This run uses the IHP SG13G2 PDK with a modified .lib file. The gates' delay, capacitance and power values were changed, so the results differ from those of the original IHP SG13G2. The other PDK files (.lef, .gds, wire RC) are unchanged.

===== config.mk =====
export PLATFORM = ihp-sg13g2
export DESIGN_NAME = pfb_acc_seed
export DESIGN_NICKNAME = d
export VERILOG_FILES = /design/src/rtl/pfb_consts.sv /design/src/rtl/pfb_skid.sv /design/src/rtl/pfb_acc_seed.sv
export SDC_FILE = /design/constraint.sdc
export NUM_CORES = 1
export LEC_CHECK = 0
export BUFFER_PORTS_ARGS = -buffer_cell sg13g2_buf_2
export CORE_UTILIZATION = 55
export CTS_CLUSTER_DIAMETER = 50
export CTS_CLUSTER_SIZE = 5
export DETAILED_ROUTE_END_ITERATION = 7
export LIB_FILES = /design/modified/sg13g2_stdcell_typ_1p20V_25C.lib
export PLACE_DENSITY = 0.8
export SLEW_MARGIN = 10
export SYNTH_ARGS = -nofsm -noshare
export SYNTH_HDL_FRONTEND = slang
export SYNTH_HIERARCHICAL = 1
export SYNTH_SLANG_ARGS = --single-unit

===== constraint.sdc =====
create_clock -name clk -period 1.8 [get_ports clk]
set_input_delay 0.54 -clock clk [delete_from_list [all_inputs] [get_ports clk]]
set_output_delay 0.54 -clock clk [all_outputs]
set_load 0.01 [all_outputs]

===== src/rtl/pfb_consts.sv =====
// Shared PFB accumulator alignment constants.
// Seed formatting and the downstream rounding stage both import these.
package pfb_consts;

  localparam int PFB_ACC_WIDTH  = 48;
  localparam int PFB_SAMP_WIDTH = 16;
  localparam int PFB_RND_SHIFT  = 24;
  localparam int PFB_EXT_WIDTH  =
    PFB_ACC_WIDTH - PFB_RND_SHIFT - PFB_SAMP_WIDTH;

  // Sample lands on [39:24] so the 24-bit round/shift returns it intact.
  function automatic logic [PFB_ACC_WIDTH-1:0] pfb_seed(
    input logic [PFB_SAMP_WIDTH-1:0] s
  );
    return {{PFB_EXT_WIDTH{s[PFB_SAMP_WIDTH-1]}},
            s,
            {PFB_RND_SHIFT{1'b0}}};
  endfunction

endpackage


===== src/rtl/pfb_skid.sv =====
// Generic 2-entry register slice: output register plus skid register.
// s_ready is registered and equals !skid_full.
module pfb_skid #(
  parameter int W = 8
) (
  input  logic         clk,
  input  logic         sync_reset,
  input  logic         s_valid,
  input  logic [W-1:0] s_data,
  output logic         s_ready,
  output logic         m_valid,
  output logic [W-1:0] m_data,
  input  logic         m_ready
);

  logic         skid_full;
  logic [W-1:0] skid_data;
  logic         acc;

  assign acc = s_valid && s_ready;

  always_ff @(posedge clk) begin
    if (sync_reset) begin
      m_valid   <= 1'b0;
      m_data    <= '0;
      skid_full <= 1'b0;
      skid_data <= '0;
      s_ready   <= 1'b0;
    end else if (skid_full) begin
      if (m_ready) begin
        m_data    <= skid_data;
        skid_full <= 1'b0;
        s_ready   <= 1'b1;
      end
    end else if (!m_valid || m_ready) begin
      m_valid <= acc;
      if (acc) begin
        m_data <= s_data;
      end
      s_ready <= 1'b1;
    end else if (acc) begin
      // Output held: park the new beat and stop accepting.
      skid_data <= s_data;
      skid_full <= 1'b1;
      s_ready   <= 1'b0;
    end else begin
      s_ready <= 1'b1;
    end
  end

endmodule


===== src/rtl/pfb_acc_seed.sv =====
// PFB accumulator seed: formats samples into 48-bit MAC words,
// tracks channel position per frame and flags framing errors.
module pfb_acc_seed
  import pfb_consts::*;
#(
  parameter int NUM_CHANS  = 64,
  parameter int CHAN_WIDTH = 10
) (
  input  logic                     clk,
  input  logic                     sync_reset,
  input  logic                     s_valid,
  input  logic [15:0]              s_data,
  input  logic                     s_last,
  output logic                     s_ready,
  output logic                     m_valid,
  output logic [47:0]              m_data,
  output logic [CHAN_WIDTH-1:0]    m_chan,
  output logic                     m_last,
  output logic                     m_err,
  input  logic                     m_ready
);

  typedef struct packed {
    logic [PFB_ACC_WIDTH-1:0] data;
    logic [CHAN_WIDTH-1:0]    chan;
    logic                     last;
    logic                     err;
  } beat_t;

  localparam logic [CHAN_WIDTH-1:0] LAST_CHAN =
    CHAN_WIDTH'(NUM_CHANS - 1);

  logic [CHAN_WIDTH-1:0] chan_cnt;
  logic                  at_last;
  logic                  acc;
  beat_t                 in_beat;
  beat_t                 out_beat;

  assign at_last = (chan_cnt == LAST_CHAN);
  assign acc     = s_valid && s_ready;

  always_comb begin
    in_beat      = '0;
    in_beat.data = pfb_seed(s_data);
    in_beat.chan = chan_cnt;
    in_beat.last = at_last;
    in_beat.err  = s_last ^ at_last;
  end

  // Early s_last resyncs; a missing s_last still wraps at frame end.
  always_ff @(posedge clk) begin
    if (sync_reset) begin
      chan_cnt <= '0;
    end else if (acc) begin
      if (at_last || s_last) begin
        chan_cnt <= '0;
      end else begin
        chan_cnt <= chan_cnt + CHAN_WIDTH'(1);
      end
    end
  end

  pfb_skid #(
    .W($bits(beat_t))
  ) u_skid (
    .clk        (clk),
    .sync_reset (sync_reset),
    .s_valid    (s_valid),
    .s_data     (in_beat),
    .s_ready    (s_ready),
    .m_valid    (m_valid),
    .m_data     (out_beat),
    .m_ready    (m_ready)
  );

  assign m_data = out_beat.data;
  assign m_chan = out_beat.chan;
  assign m_last = out_beat.last;
  assign m_err  = out_beat.err;

endmodule


===== ihp-sg13g2_excerpts/config.mk =====
# Some lines of ihp-sg13g2/config.mk
# The design's config.mk overrides what is set with ?=.
export DONT_USE_CELLS += \
sg13g2_lgcp_1 \
sg13g2_sighold \
sg13g2_slgcp_1 \
sg13g2_dfrbp_2
export IO_PLACER_V ?= Metal2
export IO_PLACER_H ?= Metal3
export MIN_ROUTING_LAYER    ?= Metal2
export MAX_ROUTING_LAYER    ?= Metal5

===== ihp-sg13g2_excerpts/tech.lef =====
# Some lines of ihp-sg13g2/lef/sg13g2_tech.lef
LAYER Metal1
  TYPE ROUTING ;
  DIRECTION HORIZONTAL ;
  PITCH 0.42 ;
  WIDTH 0.16 ;
END Metal1
LAYER Metal2
  TYPE ROUTING ;
  DIRECTION VERTICAL ;
  PITCH 0.48 ;
  WIDTH 0.20 ;
END Metal2
LAYER Metal3
  TYPE ROUTING ;
  DIRECTION HORIZONTAL ;
  PITCH 0.42 ;
  WIDTH 0.20 ;
END Metal3
LAYER Metal4
  TYPE ROUTING ;
  DIRECTION VERTICAL ;
  PITCH 0.48 ;
  WIDTH 0.20 ;
END Metal4
LAYER Metal5
  TYPE ROUTING ;
  DIRECTION HORIZONTAL ;
  PITCH 0.42 ;
  WIDTH 0.20 ;
END Metal5
# Some lines of ihp-sg13g2/lef/sg13g2_stdcell.lef
SITE CoreSite
  CLASS CORE ;
  SIZE 0.48 BY 3.78 ;
END CoreSite

===== ihp-sg13g2_excerpts/setRC.tcl =====
# Some lines of ihp-sg13g2/setRC.tcl
# Resistance in kohm and capacitance in pF, per um of wire. Final timing uses extracted values instead.
set_layer_rc -layer Metal2 -resistance 2.53519E-03 -capacitance 1.69121E-04
set_layer_rc -layer Metal3 -resistance 1.54329E-03 -capacitance 1.82832E-04
set_layer_rc -layer Metal4 -resistance 6.31424E-04 -capacitance 1.66454E-04
set_layer_rc -layer Metal5 -resistance 6.84051E-04 -capacitance 8.57431E-05
set_wire_rc -signal -resistance 2.07259E-03 -capacitance 1.73072E-04
set_wire_rc -clock -resistance 2.48603E-03 -capacitance 1.44812E-04

===== ihp-sg13g2_excerpts/modified/cells.lib =====
/* modified .lib: these are not the original PDK's values */
/* Excerpt of the modified library that the flow read. It holds, for a selection of cell families,
   the type with the most total area after synthesis (run 1). Some cells of the worst setup path
   after layout (run 1) are included. Some of that path's arcs have their delay table, with only the
   index points near the path's slews and loads. Where several tables fit an arc's edges, the
   slowest sets its delay; tables that set no delay on this path are left out. Further tables are
   examples, with their first few index points only. Everything else is left out. */
/* /design/modified/sg13g2_stdcell_typ_1p20V_25C.lib (modified) */
library (sg13g2_stdcell_typ_1p20V_25C) {
  delay_model : table_lookup;
  capacitive_load_unit (1,pf);
  leakage_power_unit : "1pW";
  time_unit : "1ns";
  voltage_unit : "1V";
  input_threshold_pct_fall : 50;
  input_threshold_pct_rise : 50;
  nom_voltage : 1.2;
  output_threshold_pct_fall : 50;
  output_threshold_pct_rise : 50;
  slew_lower_threshold_pct_fall : 20;
  slew_lower_threshold_pct_rise : 20;
  slew_upper_threshold_pct_fall : 80;
  slew_upper_threshold_pct_rise : 80;
  power_lut_template (POWER_7x7ds1) {
    variable_1 : input_transition_time;
    variable_2 : total_output_net_capacitance;
  }
  lu_table_template (TIMING_DELAY_7x7ds1) {
    variable_1 : input_net_transition;
    variable_2 : total_output_net_capacitance;
  }
  power_lut_template (passive_POWER_7x1ds1) {
    variable_1 : input_transition_time;
  }
  cell (sg13g2_a21oi_1) {
    area : 9.072;
    cell_leakage_power : 75.5548;
    pin (Y) {
      direction : "output";
      function : "!((A1*A2)+B1)";
      max_capacitance : 0.3;
      timing () {
        related_pin : "A1";
        timing_sense : negative_unate;
        timing_type : combinational;
        cell_rise (TIMING_DELAY_7x7ds1) {
          index_1 ("0.0186, 0.0966");
          index_2 ("0.001, 0.0234, 0.039");
          values ( \
            "0.0347135, 0.13224, 0.198865", \
            "0.0537594, 0.15626, 0.223198" \
          );
        }
      }
    }
    pin (A1) {
      direction : "input";
      capacitance : 0.00430991;
    }
    pin (A2) {
      direction : "input";
      capacitance : 0.00436077;
    }
    pin (B1) {
      direction : "input";
      capacitance : 0.00411595;
    }
  }
  cell (sg13g2_and4_1) {
    area : 14.5152;
    cell_leakage_power : 151.909;
    pin (X) {
      direction : "output";
      function : "(A*B*C*D)";
      max_capacitance : 0.3;
      timing () {
        related_pin : "A";
        timing_sense : positive_unate;
        timing_type : combinational;
        cell_rise (TIMING_DELAY_7x7ds1) {
          index_1 ("0.0186, 0.0966, 0.174");
          index_2 ("0.001, 0.0234");
          values ( \
            "0.0978534, 0.169119", \
            "0.12372, 0.195575", \
            "0.144845, 0.21749" \
          );
        }
      }
    }
    pin (A) {
      direction : "input";
      capacitance : 0.00315179;
    }
    pin (B) {
      direction : "input";
      capacitance : 0.0033194;
    }
    pin (C) {
      direction : "input";
      capacitance : 0.00331328;
    }
    pin (D) {
      direction : "input";
      capacitance : 0.00332387;
    }
  }
  cell (sg13g2_buf_1) {
    area : 7.2576;
    pin (X) {
      direction : "output";
      function : "A";
      max_capacitance : 0.3;
      timing () {
        related_pin : "A";
        timing_sense : positive_unate;
        timing_type : combinational;
        cell_rise (TIMING_DELAY_7x7ds1) {
          index_1 ("0.0186, 0.0966, 0.174");
          index_2 ("0.039, 0.0648");
          values ( \
            "0.119168, 0.173114", \
            "0.144656, 0.198517", \
            "0.160757, 0.214709" \
          );
        }
      }
    }
    pin (A) {
      direction : "input";
      capacitance : 0.00289714;
    }
  }
  cell (sg13g2_buf_16) {
    area : 45.36;
    cell_leakage_power : 983.627;
    pin (X) {
      direction : "output";
      function : "A";
      max_capacitance : 4.8;
    }
    pin (A) {
      direction : "input";
      capacitance : 0.0218239;
    }
  }
  cell (sg13g2_buf_2) {
    area : 9.072;
    pin (X) {
      direction : "output";
      function : "A";
      max_capacitance : 0.6;
      timing () {
        related_pin : "A";
        timing_sense : positive_unate;
        timing_type : combinational;
        cell_rise (TIMING_DELAY_7x7ds1) {
          index_1 ("0.0186, 0.0966, 0.174, 0.3294");
          index_2 ("0.001, 0.0468, 0.078, 0.1296");
          values ( \
            "0.0420512, 0.0946515, 0.127475, 0.181439", \
            "0.0701313, 0.123542, 0.15633, 0.210256", \
            "0.0882998, 0.142822, 0.17566, 0.229652", \
            "0.114594, 0.172288, 0.204591, 0.258269" \
          );
        }
      }
    }
    pin (A) {
      direction : "input";
      capacitance : 0.00335265;
    }
  }
  cell (sg13g2_dfrbpq_1) {
    area : 48.9888;
    cell_leakage_power : 428.833;
    pin (Q) {
      direction : "output";
      function : "IQ";
      max_capacitance : 0.3;
      timing () {
        related_pin : "CLK";
        timing_sense : non_unate;
        timing_type : rising_edge;
        cell_rise (TIMING_DELAY_7x7ds1) {
          index_1 ("0.0186, 0.0966, 0.174");
          index_2 ("0.001, 0.0234");
          values ( \
            "0.114108, 0.161736", \
            "0.141535, 0.189582", \
            "0.160273, 0.208232" \
          );
        }
      }
    }
    pin (CLK) {
      direction : "input";
      capacitance : 0.00329592;
      internal_power () {
        rise_power (passive_POWER_7x1ds1) {
          index_1 ("0.0186, 0.0966, 0.174");
          values ( \
            "0.0159074, 0.0153511, 0.0153891" \
          );
        }
      }
    }
    pin (D) {
      direction : "input";
      capacitance : 0.00168935;
    }
    pin (RESET_B) {
      direction : "input";
      capacitance : 0.00605313;
    }
    ff (IQ,IQN) {
      clear : "RESET_B'";
      clocked_on : "CLK";
      next_state : "D";
    }
  }
  cell (sg13g2_inv_1) {
    area : 5.4432;
    cell_leakage_power : 43.4722;
    pin (Y) {
      direction : "output";
      function : "!(A)";
      max_capacitance : 0.3;
      timing () {
        related_pin : "A";
        timing_sense : negative_unate;
        timing_type : combinational;
        cell_rise (TIMING_DELAY_7x7ds1) {
          index_1 ("0.0186, 0.0966");
          index_2 ("0.001, 0.0234, 0.039");
          values ( \
            "0.0152179, 0.0628237, 0.0948214", \
            "0.0294767, 0.0942605, 0.127533" \
          );
        }
      }
    }
    pin (A) {
      direction : "input";
      capacitance : 0.00312552;
    }
  }
  cell (sg13g2_mux2_1) {
    area : 18.144;
    cell_leakage_power : 182.291;
    pin (X) {
      direction : "output";
      function : "(!S*A0)+(S*A1)";
      max_capacitance : 0.3;
      timing () {
        related_pin : "S";
        timing_sense : negative_unate;
        timing_type : combinational;
        when : "(A0 * !A1)";
        cell_fall (TIMING_DELAY_7x7ds1) {
          index_1 ("0.0186, 0.0966, 0.174");
          index_2 ("0.001, 0.0234, 0.039");
          values ( \
            "0.133063, 0.196497, 0.231179", \
            "0.165112, 0.228477, 0.263276", \
            "0.185535, 0.248787, 0.283729" \
          );
        }
      }
      internal_power () {
        related_pin : "S";
        rise_power (POWER_7x7ds1) {
          index_1 ("0.0186, 0.0966");
          index_2 ("0.001, 0.0234");
          values ( \
            "0.0125259, 0.0130512", \
            "0.0123999, 0.0128985" \
          );
        }
      }
    }
    pin (A0) {
      direction : "input";
      capacitance : 0.00297519;
    }
    pin (A1) {
      direction : "input";
      capacitance : 0.00308653;
    }
    pin (S) {
      direction : "input";
      capacitance : 0.00540383;
    }
  }
  cell (sg13g2_nand2b_1) {
    area : 9.072;
    cell_leakage_power : 133.763;
    pin (Y) {
      direction : "output";
      function : "!(!A_N*B)";
      max_capacitance : 0.3;
    }
    pin (A_N) {
      direction : "input";
      capacitance : 0.00309421;
    }
    pin (B) {
      direction : "input";
      capacitance : 0.00417501;
    }
  }
  cell (sg13g2_nand3_1) {
    area : 9.072;
    pin (Y) {
      direction : "output";
      function : "!(A*B*C)";
      max_capacitance : 0.3;
      timing () {
        related_pin : "C";
        timing_sense : negative_unate;
        timing_type : combinational;
        cell_fall (TIMING_DELAY_7x7ds1) {
          index_1 ("0.0186, 0.0966");
          index_2 ("0.001, 0.0234");
          values ( \
            "0.0388627, 0.130909", \
            "0.0563672, 0.152159" \
          );
        }
      }
    }
    pin (A) {
      direction : "input";
      capacitance : 0.00397408;
    }
    pin (B) {
      direction : "input";
      capacitance : 0.0041531;
    }
    pin (C) {
      direction : "input";
      capacitance : 0.00411125;
    }
  }
  cell (sg13g2_nor2b_1) {
    area : 9.072;
    cell_leakage_power : 151.099;
    pin (Y) {
      direction : "output";
      function : "!(A+!B_N)";
      max_capacitance : 0.3;
      internal_power () {
        related_pin : "B_N";
        rise_power (POWER_7x7ds1) {
          index_1 ("0.0186, 0.0966, 0.174");
          index_2 ("0.001, 0.0234, 0.039");
          values ( \
            "0.00764022, 0.0079331, 0.00791219", \
            "0.00746576, 0.00784065, 0.00800469", \
            "0.00740737, 0.0077517, 0.00776365" \
          );
        }
      }
    }
    pin (A) {
      direction : "input";
      capacitance : 0.00435599;
    }
    pin (B_N) {
      direction : "input";
      capacitance : 0.00337624;
    }
  }
  cell (sg13g2_nor3_2) {
    area : 16.3296;
    pin (Y) {
      direction : "output";
      function : "!(A+B+C)";
      max_capacitance : 0.6;
      timing () {
        related_pin : "C";
        timing_sense : negative_unate;
        timing_type : combinational;
        cell_rise (TIMING_DELAY_7x7ds1) {
          index_1 ("0.0186, 0.0966, 0.174, 0.3294");
          index_2 ("0.001, 0.0468, 0.078");
          values ( \
            "0.0393532, 0.215497, 0.332145", \
            "0.0590983, 0.240413, 0.357671", \
            "0.0712224, 0.266431, 0.38364", \
            "0.0878798, 0.316887, 0.437652" \
          );
        }
      }
    }
    pin (A) {
      direction : "input";
      capacitance : 0.00858194;
    }
    pin (B) {
      direction : "input";
      capacitance : 0.00857018;
    }
    pin (C) {
      direction : "input";
      capacitance : 0.00830206;
    }
  }
  cell (sg13g2_o21ai_1) {
    area : 9.072;
    cell_leakage_power : 149.435;
    pin (Y) {
      direction : "output";
      function : "!((A1+A2)*B1)";
      max_capacitance : 0.3;
      timing () {
        related_pin : "A1";
        timing_sense : negative_unate;
        timing_type : combinational;
        cell_rise (TIMING_DELAY_7x7ds1) {
          index_1 ("0.0186, 0.0966");
          index_2 ("0.001, 0.0234, 0.039");
          values ( \
            "0.0661731, 0.221391, 0.327674", \
            "0.0943948, 0.253472, 0.360035" \
          );
        }
      }
    }
    pin (A1) {
      direction : "input";
      capacitance : 0.00380985;
    }
    pin (A2) {
      direction : "input";
      capacitance : 0.00377488;
    }
    pin (B1) {
      direction : "input";
      capacitance : 0.00362688;
    }
  }
  cell (sg13g2_tiehi) {
    area : 7.2576;
    cell_leakage_power : 47.0335;
    pin (L_HI) {
      direction : "output";
      function : "1";
    }
  }
  cell (sg13g2_xor2_1) {
    area : 14.5152;
    cell_leakage_power : 149.702;
    pin (X) {
      direction : "output";
      function : "(A^B)";
      max_capacitance : 0.3;
      timing () {
        related_pin : "A";
        timing_sense : non_unate;
        timing_type : combinational;
        cell_rise (TIMING_DELAY_7x7ds1) {
          index_1 ("0.0186, 0.0966, 0.174");
          index_2 ("0.001, 0.0234, 0.039");
          values ( \
            "0.0510918, 0.16588, 0.244499", \
            "0.0759855, 0.194677, 0.273551", \
            "0.0912195, 0.218918, 0.298453" \
          );
        }
      }
    }
    pin (A) {
      direction : "input";
      capacitance : 0.00654961;
    }
    pin (B) {
      direction : "input";
      capacitance : 0.0058546;
    }
  }
}

Results with the modified .lib:
The excerpt's cells in the synthesized netlist (run 1).
Instances and area: dfrbpq_1 (count 133, area of all instances 6515.5 um^2); mux2_1 (count 120, area of all instances 2177.3 um^2); nor2b_1 (count 181, area of all instances 1642.0 um^2); a21oi_1 (count 65, area of all instances 589.7 um^2); nand2b_1 (count 62, area of all instances 562.5 um^2); buf_16 (count 7, area of all instances 317.5 um^2); buf_1 (count 26, area of all instances 188.7 um^2); xor2_1 (count 7, area of all instances 101.6 um^2); buf_2 (count 11, area of all instances 99.8 um^2); o21ai_1 (count 5, area of all instances 45.4 um^2); nand3_1 (count 4, area of all instances 36.3 um^2); and4_1 (count 2, area of all instances 29.0 um^2); nor3_2 (count 1, area of all instances 16.3 um^2); tiehi (count 2, area of all instances 14.5 um^2); inv_1 (count 2, area of all instances 10.9 um^2); other types (14) (count 105, area of all instances 997.9 um^2); total (count 733, area of all instances 13344.9 um^2).

Cell delays on the worst setup path of the routed design (run 1). With extracted wires. A load is pins plus wire; the timer also models wire resistance, so a delay can differ from the table's value at that load.

Path type: input-to-reg. Input arrival: 0.5400 ns.

Arc by arc: buf_2 (pins A to X, edge in and out rise to rise, wire delay to the input 0.0001 ns, input transition 0.0001 ns, load 0.0282 pF, arc delay 0.0664 ns, output arrival 0.6064 ns); nand3_1 (pins C to Y, edge in and out rise to fall, wire delay to the input 0.0003 ns, input transition 0.0497 ns, load 0.0184 pF, arc delay 0.1182 ns, output arrival 0.7249 ns); nor3_2 (pins C to Y, edge in and out fall to rise, wire delay to the input 0.0002 ns, input transition 0.1191 ns, load 0.0134 pF, arc delay 0.1126 ns, output arrival 0.8377 ns); buf_2 (pins A to X, edge in and out rise to rise, wire delay to the input 0.0002 ns, input transition 0.1077 ns, load 0.0579 pF, arc delay 0.1367 ns, output arrival 0.9745 ns); buf_1 (pins A to X, edge in and out rise to rise, wire delay to the input 0.0024 ns, input transition 0.0932 ns, load 0.0482 pF, arc delay 0.1623 ns, output arrival 1.1392 ns); mux2_1 (pins S to X, edge in and out rise to fall, wire delay to the input 0.0004 ns, input transition 0.1507 ns, load 0.0057 pF, arc delay 0.1926 ns, output arrival 1.3323 ns).

Arrival: 1.3324 ns. Required time: 2.0018 ns. Slack: 0.6694 ns.

Results with the modified .lib:
==> summary.txt, run 1 <==
Global routing
  – Largest net degree at the start of global routing: 17
  – Gr usage total: 0.0814
  – GRT overflow: 0
  – Antenna violations before repair: 0
  – First-pass GRT wire length: 34900 um
  – Vias in the first global route: 5765

Routing
  – Wire length per cell: just under 20 um
  – WL Metal3: 9290 um
  – ANT nets after route: 0
  – Via count: 5305
  – Detailed-route DRC error count: 0
  – DR vias/cell: 4.88
  – Max Used Layer: Metal4
  – Detailed Routing Iterations Pass 1: 4
  – Drt total wl: approximately 21000 um
  – Iter 0 DRT Violations: 148
  – Routed Metal4 length: 178 um
  – Routed Metal2 length: 11700 um

Setup path
  – Critical-path cell with the highest stage delay: mux2_1
  – WP data arrival: 1.33 ns
  – Max FO, Critical Path: 8
  – Critical path type: in2reg
  – Worst setup SP type: primary input
  – Setup slack, reg-to-reg: 0.70 ns
  – Worst R2R Start: u_skid/skid_full
  – Critical Path RT: 2.00 ns
  – Reg2Reg Depth: 7
  – Delay of the slowest critical-path stage: 0.19 ns
  – CP top delay family: buffers and inverters
  – Worst R2R End: u_skid/m_data[57]
  – Cell seen most often among critical-path stages: buf_2
  – CP Cell Sequence: buf_2 > nand3_1 > nor3_2 > buf_2 > buf_1 > mux2_1
  – CP endpoint kind: flop
  – Sum of buffers and inverters on the critical path: 3

STA
  – Highest clock rate: approximately 880 MHz
  – Setup-failing EPs final: 0
  – Max Clock Skew: 0.0137 ns
  – Final hold vios: 0
  – Final min period: 1.13 ns
  – Final Cycle Share: 0.628
  – Hold slack: 0.278 ns
  – Max-fanout violation count: 1
  – Worst-margin pin slew: 0.310 ns
  – Slew HR: 0.876
  – Fin Setup TNS: 0 ns
  – RSZ-0062 raised after global routing: no
  – Final Slew Violations: 0

Cells and area
  – Diode count: 0
  – Share of cells above drive strength 1: 0.134
  – Area Growth Syn to Fin: 25.7%
  – Finished Cell Area: ~17000 um2
  – Fin nets: 1104

Synthesis
  – Post-Syn Instances: 733
  – Synth warn: 4
  – Most common cell in the netlist: nor2b_1
  – Area leader, netlist: dfrbpq_1
  – Synth Cell Area: 13300 um2
  – Post-synth cell types: 29
  – Seq/Total Area, Yosys: 0.488
  – Synth Flop Type: dfrbpq_1
  – #FFs+latches synth: roughly 130
  – Synth top cells by count: 181 x nor2b_1, 133 x dfrbpq_1, 120 x mux2_1
  – Avg Cell Area, Syn: 18.2 um2
  – Synth top area share: 0.488
  – Top cells by area, synth: dfrbpq_1 49%, mux2_1 16%, nor2b_1 12%

Flow run
  – Max_cap viols: 0

Clocking
  – Clock tree buffer depth: 3
  – H-Tree Depth: 5
  – # hold bufs at CTS: 0
  – Clk Latency, worst-skew pair: 0.30 ns
  – TritonCTS clock tree: built
  – Setup repair bufs after CTS: 0
  – Clock sink total: 133
  – Worst-path clk slew: 0.02 ns
  – Total CTS buffers: between 40 and 50
  – Clock root cell: buf_8
  – Post-cts resize count: 0

Hold path
  – Worst Hold End: u_skid/m_valid
  – Hold Crit Depth: 2
  – Beginning of the worst hold path: u_skid/m_valid
  – Worst min path class: reg2reg

Pwr
  – Cell Pwr Density: roughly 730 nW/um2
  – Peak VDD IR: around 11 mV
  – Leakage: 0.427 uW

Die
  – # IOs: a little over 80
  – Chip Height: between 150 and 200 um
  – N_taps: 0
  – Starting Density: 0.569
  – Die outline area: 36400 um2
  – Site Rows: 40
  – Die X: 191 um
  – Core Region: about 23000 um2

Run status
  – Run status: complete, but fails checks
  – Failing checks: max-fanout violations

Placed design
  – DP HPWL: 15500 um
  – Port Buf Inserts: 82
  – Gpl congestion: 0.489
  – DP Area: 15200 um2
==> metrics by stage <==
| stage | power, uW | instances | utilization | setup WS (ns) |
|---|---|---|---|---|
| global route | 12500 | 1086 | 0.716 | 0.617 |
| finish | 12200 | 1086 | 0.716 | 0.669 |
| global placement | 6540 | 1031 | 0.649 | 0.397 |
| CTS | 12300 | 1086 | 0.716 | 0.681 |
| floorplan | 6420 | 911 | - | 0.668 |
| detailed placement | 6540 | 1032 | 0.649 | 0.371 |
==> final cells by class <==
type	count	area (um2)
Sequential cell	133	6520
Clock buffer	54	1550
Inverter	2	10.9
Fill cell	1075	6670
Timing Repair Buffer	178	1460
Tie cell	181	1310
Multi-Input combinational cell	538	5930
==> worst reg2reg max path, stage delays in order (launching register included) <==
cell and delay (ns):
dfrbpq_1 0.16, buf_1 0.16, buf_1 0.17, buf_1 0.15, buf_1 0.14, nand2b_1 0.07
a21oi_1 0.05, mux2_1 0.11
==> power breakdown <==
| part | internal, uW | switching, uW | total, uW |
|---|---|---|---|
| registers | 5920 | 32.5 | 5950 |
| logic | 319 | 249 | 568 |
| clock network | 4430 | 1270 | 5700 |
| total | 10700 | 1550 | 12200 |
==> cell usage in the layout, fill, tap and decap left out, drive strengths merged <==
cell type  netlist  layout
buf             57     232
nor2b          181     181
dfrbpq         133     133
tiehi            2     133
mux2           120     120
a21oi           65      65
nand2           63      63
nand2b          62      62
tielo            1      48
nor2            12      12
xor2             7       7
o21ai            5       5
nand4            4       4
nand3            4       4
nor3             4       4
and4             3       3
xnor2            2       2
nand3b           2       2
inv              2       2
nor4             1       1
a22oi            1       1
and2             1       1
a21o             1       1
==> metal layers <==
layer | vias up | global-route usage
Metal5 | - | 0
Metal2 | 2231 | 0.203
Metal3 | 34 | 0.130
Metal4 | 0 | 0.000490
Metal1 | 3040 | -
==> worst max path at each step <==
stage	from	to	slack [ns]	cells after the start
4_1_cts	s_valid	u_skid/skid_data[36]	0.68	6
5_1_grt	u_skid/skid_full	u_skid/m_data[58]	0.62	7
3_5_place_dp	s_valid	u_skid/skid_data[13]	0.37	7
6_report	s_valid	u_skid/skid_data[44]	0.67	6
2_1_floorplan	s_valid	u_skid/skid_data[0]	0.67	5
3_3_place_gp	s_valid	u_skid/skid_data[41]	0.40	6
==> logic make-up after synthesis <==
| logic type | count (synthesis) | synth area share |
|---|---|---|
| AOI/OAI and AO/OA | 72 | 0.0494 |
| buffers and inverters | 59 | 0.0658 |
| other | 3 | 0.00163 |
| muxes | 120 | 0.163 |
| xor gates and xnor gates | 9 | 0.00979 |
| DFF | 133 | 0.488 |
| and+or+nand+nor | 337 | 0.222 |
==> flip-flops by register name, indices dropped and copies added, names as in the netlist <==
register,flops
u_skid/m_data,60
u_skid/skid_data,60
chan_cnt,10
u_skid/m_valid,1
u_skid/s_ready,1
u_skid/skid_full,1
Power figures use the tool's default switching activity.
==> run 2: changes to the inputs <==
==> constraint.sdc (replaced) <==
create_clock -name clk -period 1.1 [get_ports clk]
set_input_delay 0.33 -clock clk [delete_from_list [all_inputs] [get_ports clk]]
set_output_delay 0.33 -clock clk [all_outputs]
set_load 0.01 [all_outputs]
Results with the modified .lib:
==> run 2 against run 1 <==
  * The flow still finishes with violations (max-fanout violations)
  * Die area did not move
  * Largest cell class unchanged
  * Total power rose by 64%
  * Critical endpoint is now u_skid/m_data[53]
  * Non-clock buffer count rose by 23
  * Sequential power rose by 64%
  * Worst hold slack got worse by 0.037 ns
==> summary.txt, run 2 (synthesis gave the netlist of run 1 again) <==
Clocking
  – H-Tree Depth: 5
  – Post-cts resize count: 0
  – Setup repair bufs after CTS: 0
  – Worst-path clk slew: 0.02 ns
  – Clk Latency, worst-skew pair: around 0.30 ns
  – Total CTS buffers: 49
  – # hold bufs at CTS: 0
  – Clock sink total: 133
  – Clock tree buffer depth: 3
  – Clock root cell: buf_8
  – TritonCTS clock tree: built

Cells and area
  – Share of cells above drive strength 1: 0.162
  – Largest registers: u_skid/m_data (60), u_skid/skid_data (60), chan_cnt (10)
  – Diode count: 0
  – Fin nets: 1127
  – Area Growth Syn to Fin: 29.3%
  – Commonest non-fill, non-tap cell in the layout: nor2b_1
  – Finished Cell Area: 17300 um2
  – Most frequent cells in the layout: 181 x nor2b_1, 133 x dfrbpq_1, 133 x tiehi

Setup path
  – Max FO, Critical Path: 8
  – CP endpoint kind: flop
  – Critical path type: reg2reg
  – Worst setup SP type: flop
  – WP data arrival: 1.21 ns
  – Critical Path RT: 1.31 ns

STA
  – Final min period: 1.01 ns
  – Fin Setup TNS: 0 ns
  – Setup-failing EPs final: 0
  – Final setup margin: 0.0945 ns
  – Worst-margin pin slew: 0.220 ns
  – RSZ-0062 raised after global routing: no
  – Final Slew Violations: 0
  – Final Cycle Share: 0.914
  – Hold slack: between 0.2 and 0.25 ns
  – Max-fanout violation count: 1
  – Slew HR: 0.912
  – Max Clock Skew: approximately 0.012 ns
  – Final hold vios: 0
  – Highest clock rate: 995 MHz

Die
  – Die outline area: 36400 um2
  – Starting Density: 0.569
  – Site Rows: 40
  – Die X: approximately 190 um
  – N_taps: 0
  – Chip Height: 191 um
  – Core Region: 23400 um2
  – # IOs: 83

Run status
  – Failing checks: max-fanout violations
  – Run status: complete, but fails checks

Hold path
  – Worst min path class: in2reg

Routing
  – Iter 0 DRT Violations: approximately 260
  – Routed Metal2 length: 12400 um
  – DR vias/cell: 4.93
  – ANT nets after route: 0
  – Detailed-route DRC error count: 0
  – Max Used Layer: Metal4
  – WL Metal3: roughly 9000 um
  – Wire length per cell: 19.8 um
  – Drt total wl: 21900 um
  – Routed Metal4 length: 259 um
  – Detailed Routing Iterations Pass 1: 4
  – Via count: 5463

Pwr
  – Leakage: 0.411 uW
  – Total Power: ~20000 uW
  – Peak VDD IR: 18.5 mV
  – Cell Pwr Density: ~1200 nW/um2

Flow run
  – Max_cap viols: 0

Placed design
  – Gpl congestion: 0.489
  – DP HPWL: around 16000 um
  – DP Area: 15700 um2
  – Port Buf Inserts: 82
  – Pre-CTS WS: -0.0212 ns

Global routing
  – Antenna violations before repair: 0
  – First-pass GRT wire length: 35800 um
  – Gr usage total: 0.0838
  – GRT overflow: 0
  – Vias in the first global route: 5856
  – Largest net degree at the start of global routing: 17
==> run 2: cell count changes in the layout (fill, tap and decap cells not counted), sizes merged <==
cell and delta:
buf +23
==> run 2: area by class of cell <==
type / count / area (um2)
multi-input combinational: 538 / 5930
clock buffer: 54 / 1550
fill: 1052 / 6190
tie: 181 / 1310
timing repair buffer: 201 / 1930
inverter: 2 / 10.9
sequential: 133 / 6520
==> run 2: final timing paths <==
kind                                       start           endpoint  slack (ns)  cells past startpoint
worst max register to register  u_skid/skid_full  u_skid/m_data[53]        0.09                      5
worst max-delay path            u_skid/skid_full  u_skid/m_data[53]        0.09                      5
worst min register to register    u_skid/m_valid     u_skid/m_valid        0.27                      2
worst min-delay path                     m_ready   u_skid/skid_full        0.24                      3
==> run 2: report_power, final <==
group	internal, uW	switching (uW)
registers	9680	48.0
logic	630	433
clock network	7250	2050
total	17600	2530
==> run 2: per-stage QoR <==
| stage | cells | util |
|---|---|---|
| finish | 1109 | 0.736 |
| global route | 1109 | 0.736 |
| CTS | 1109 | 0.736 |
| detailed placement | 1055 | 0.670 |
| global placement | 1054 | 0.670 |
| floorplan | 911 | - |
==> run 2: critical path: stages (launching register included) <==
cell and delay, ns:
dfrbpq_1 0.21, nor2_1 0.06, o21ai_1 0.20, buf_4 0.16, buf_2 0.12, mux2_1 0.18
==> run 2: per-layer routing <==
layer,track usage,up-vias
Metal1,-,3092
Metal2,0.211,2309
Metal3,0.132,62
Metal4,0,0
Metal5,0,-
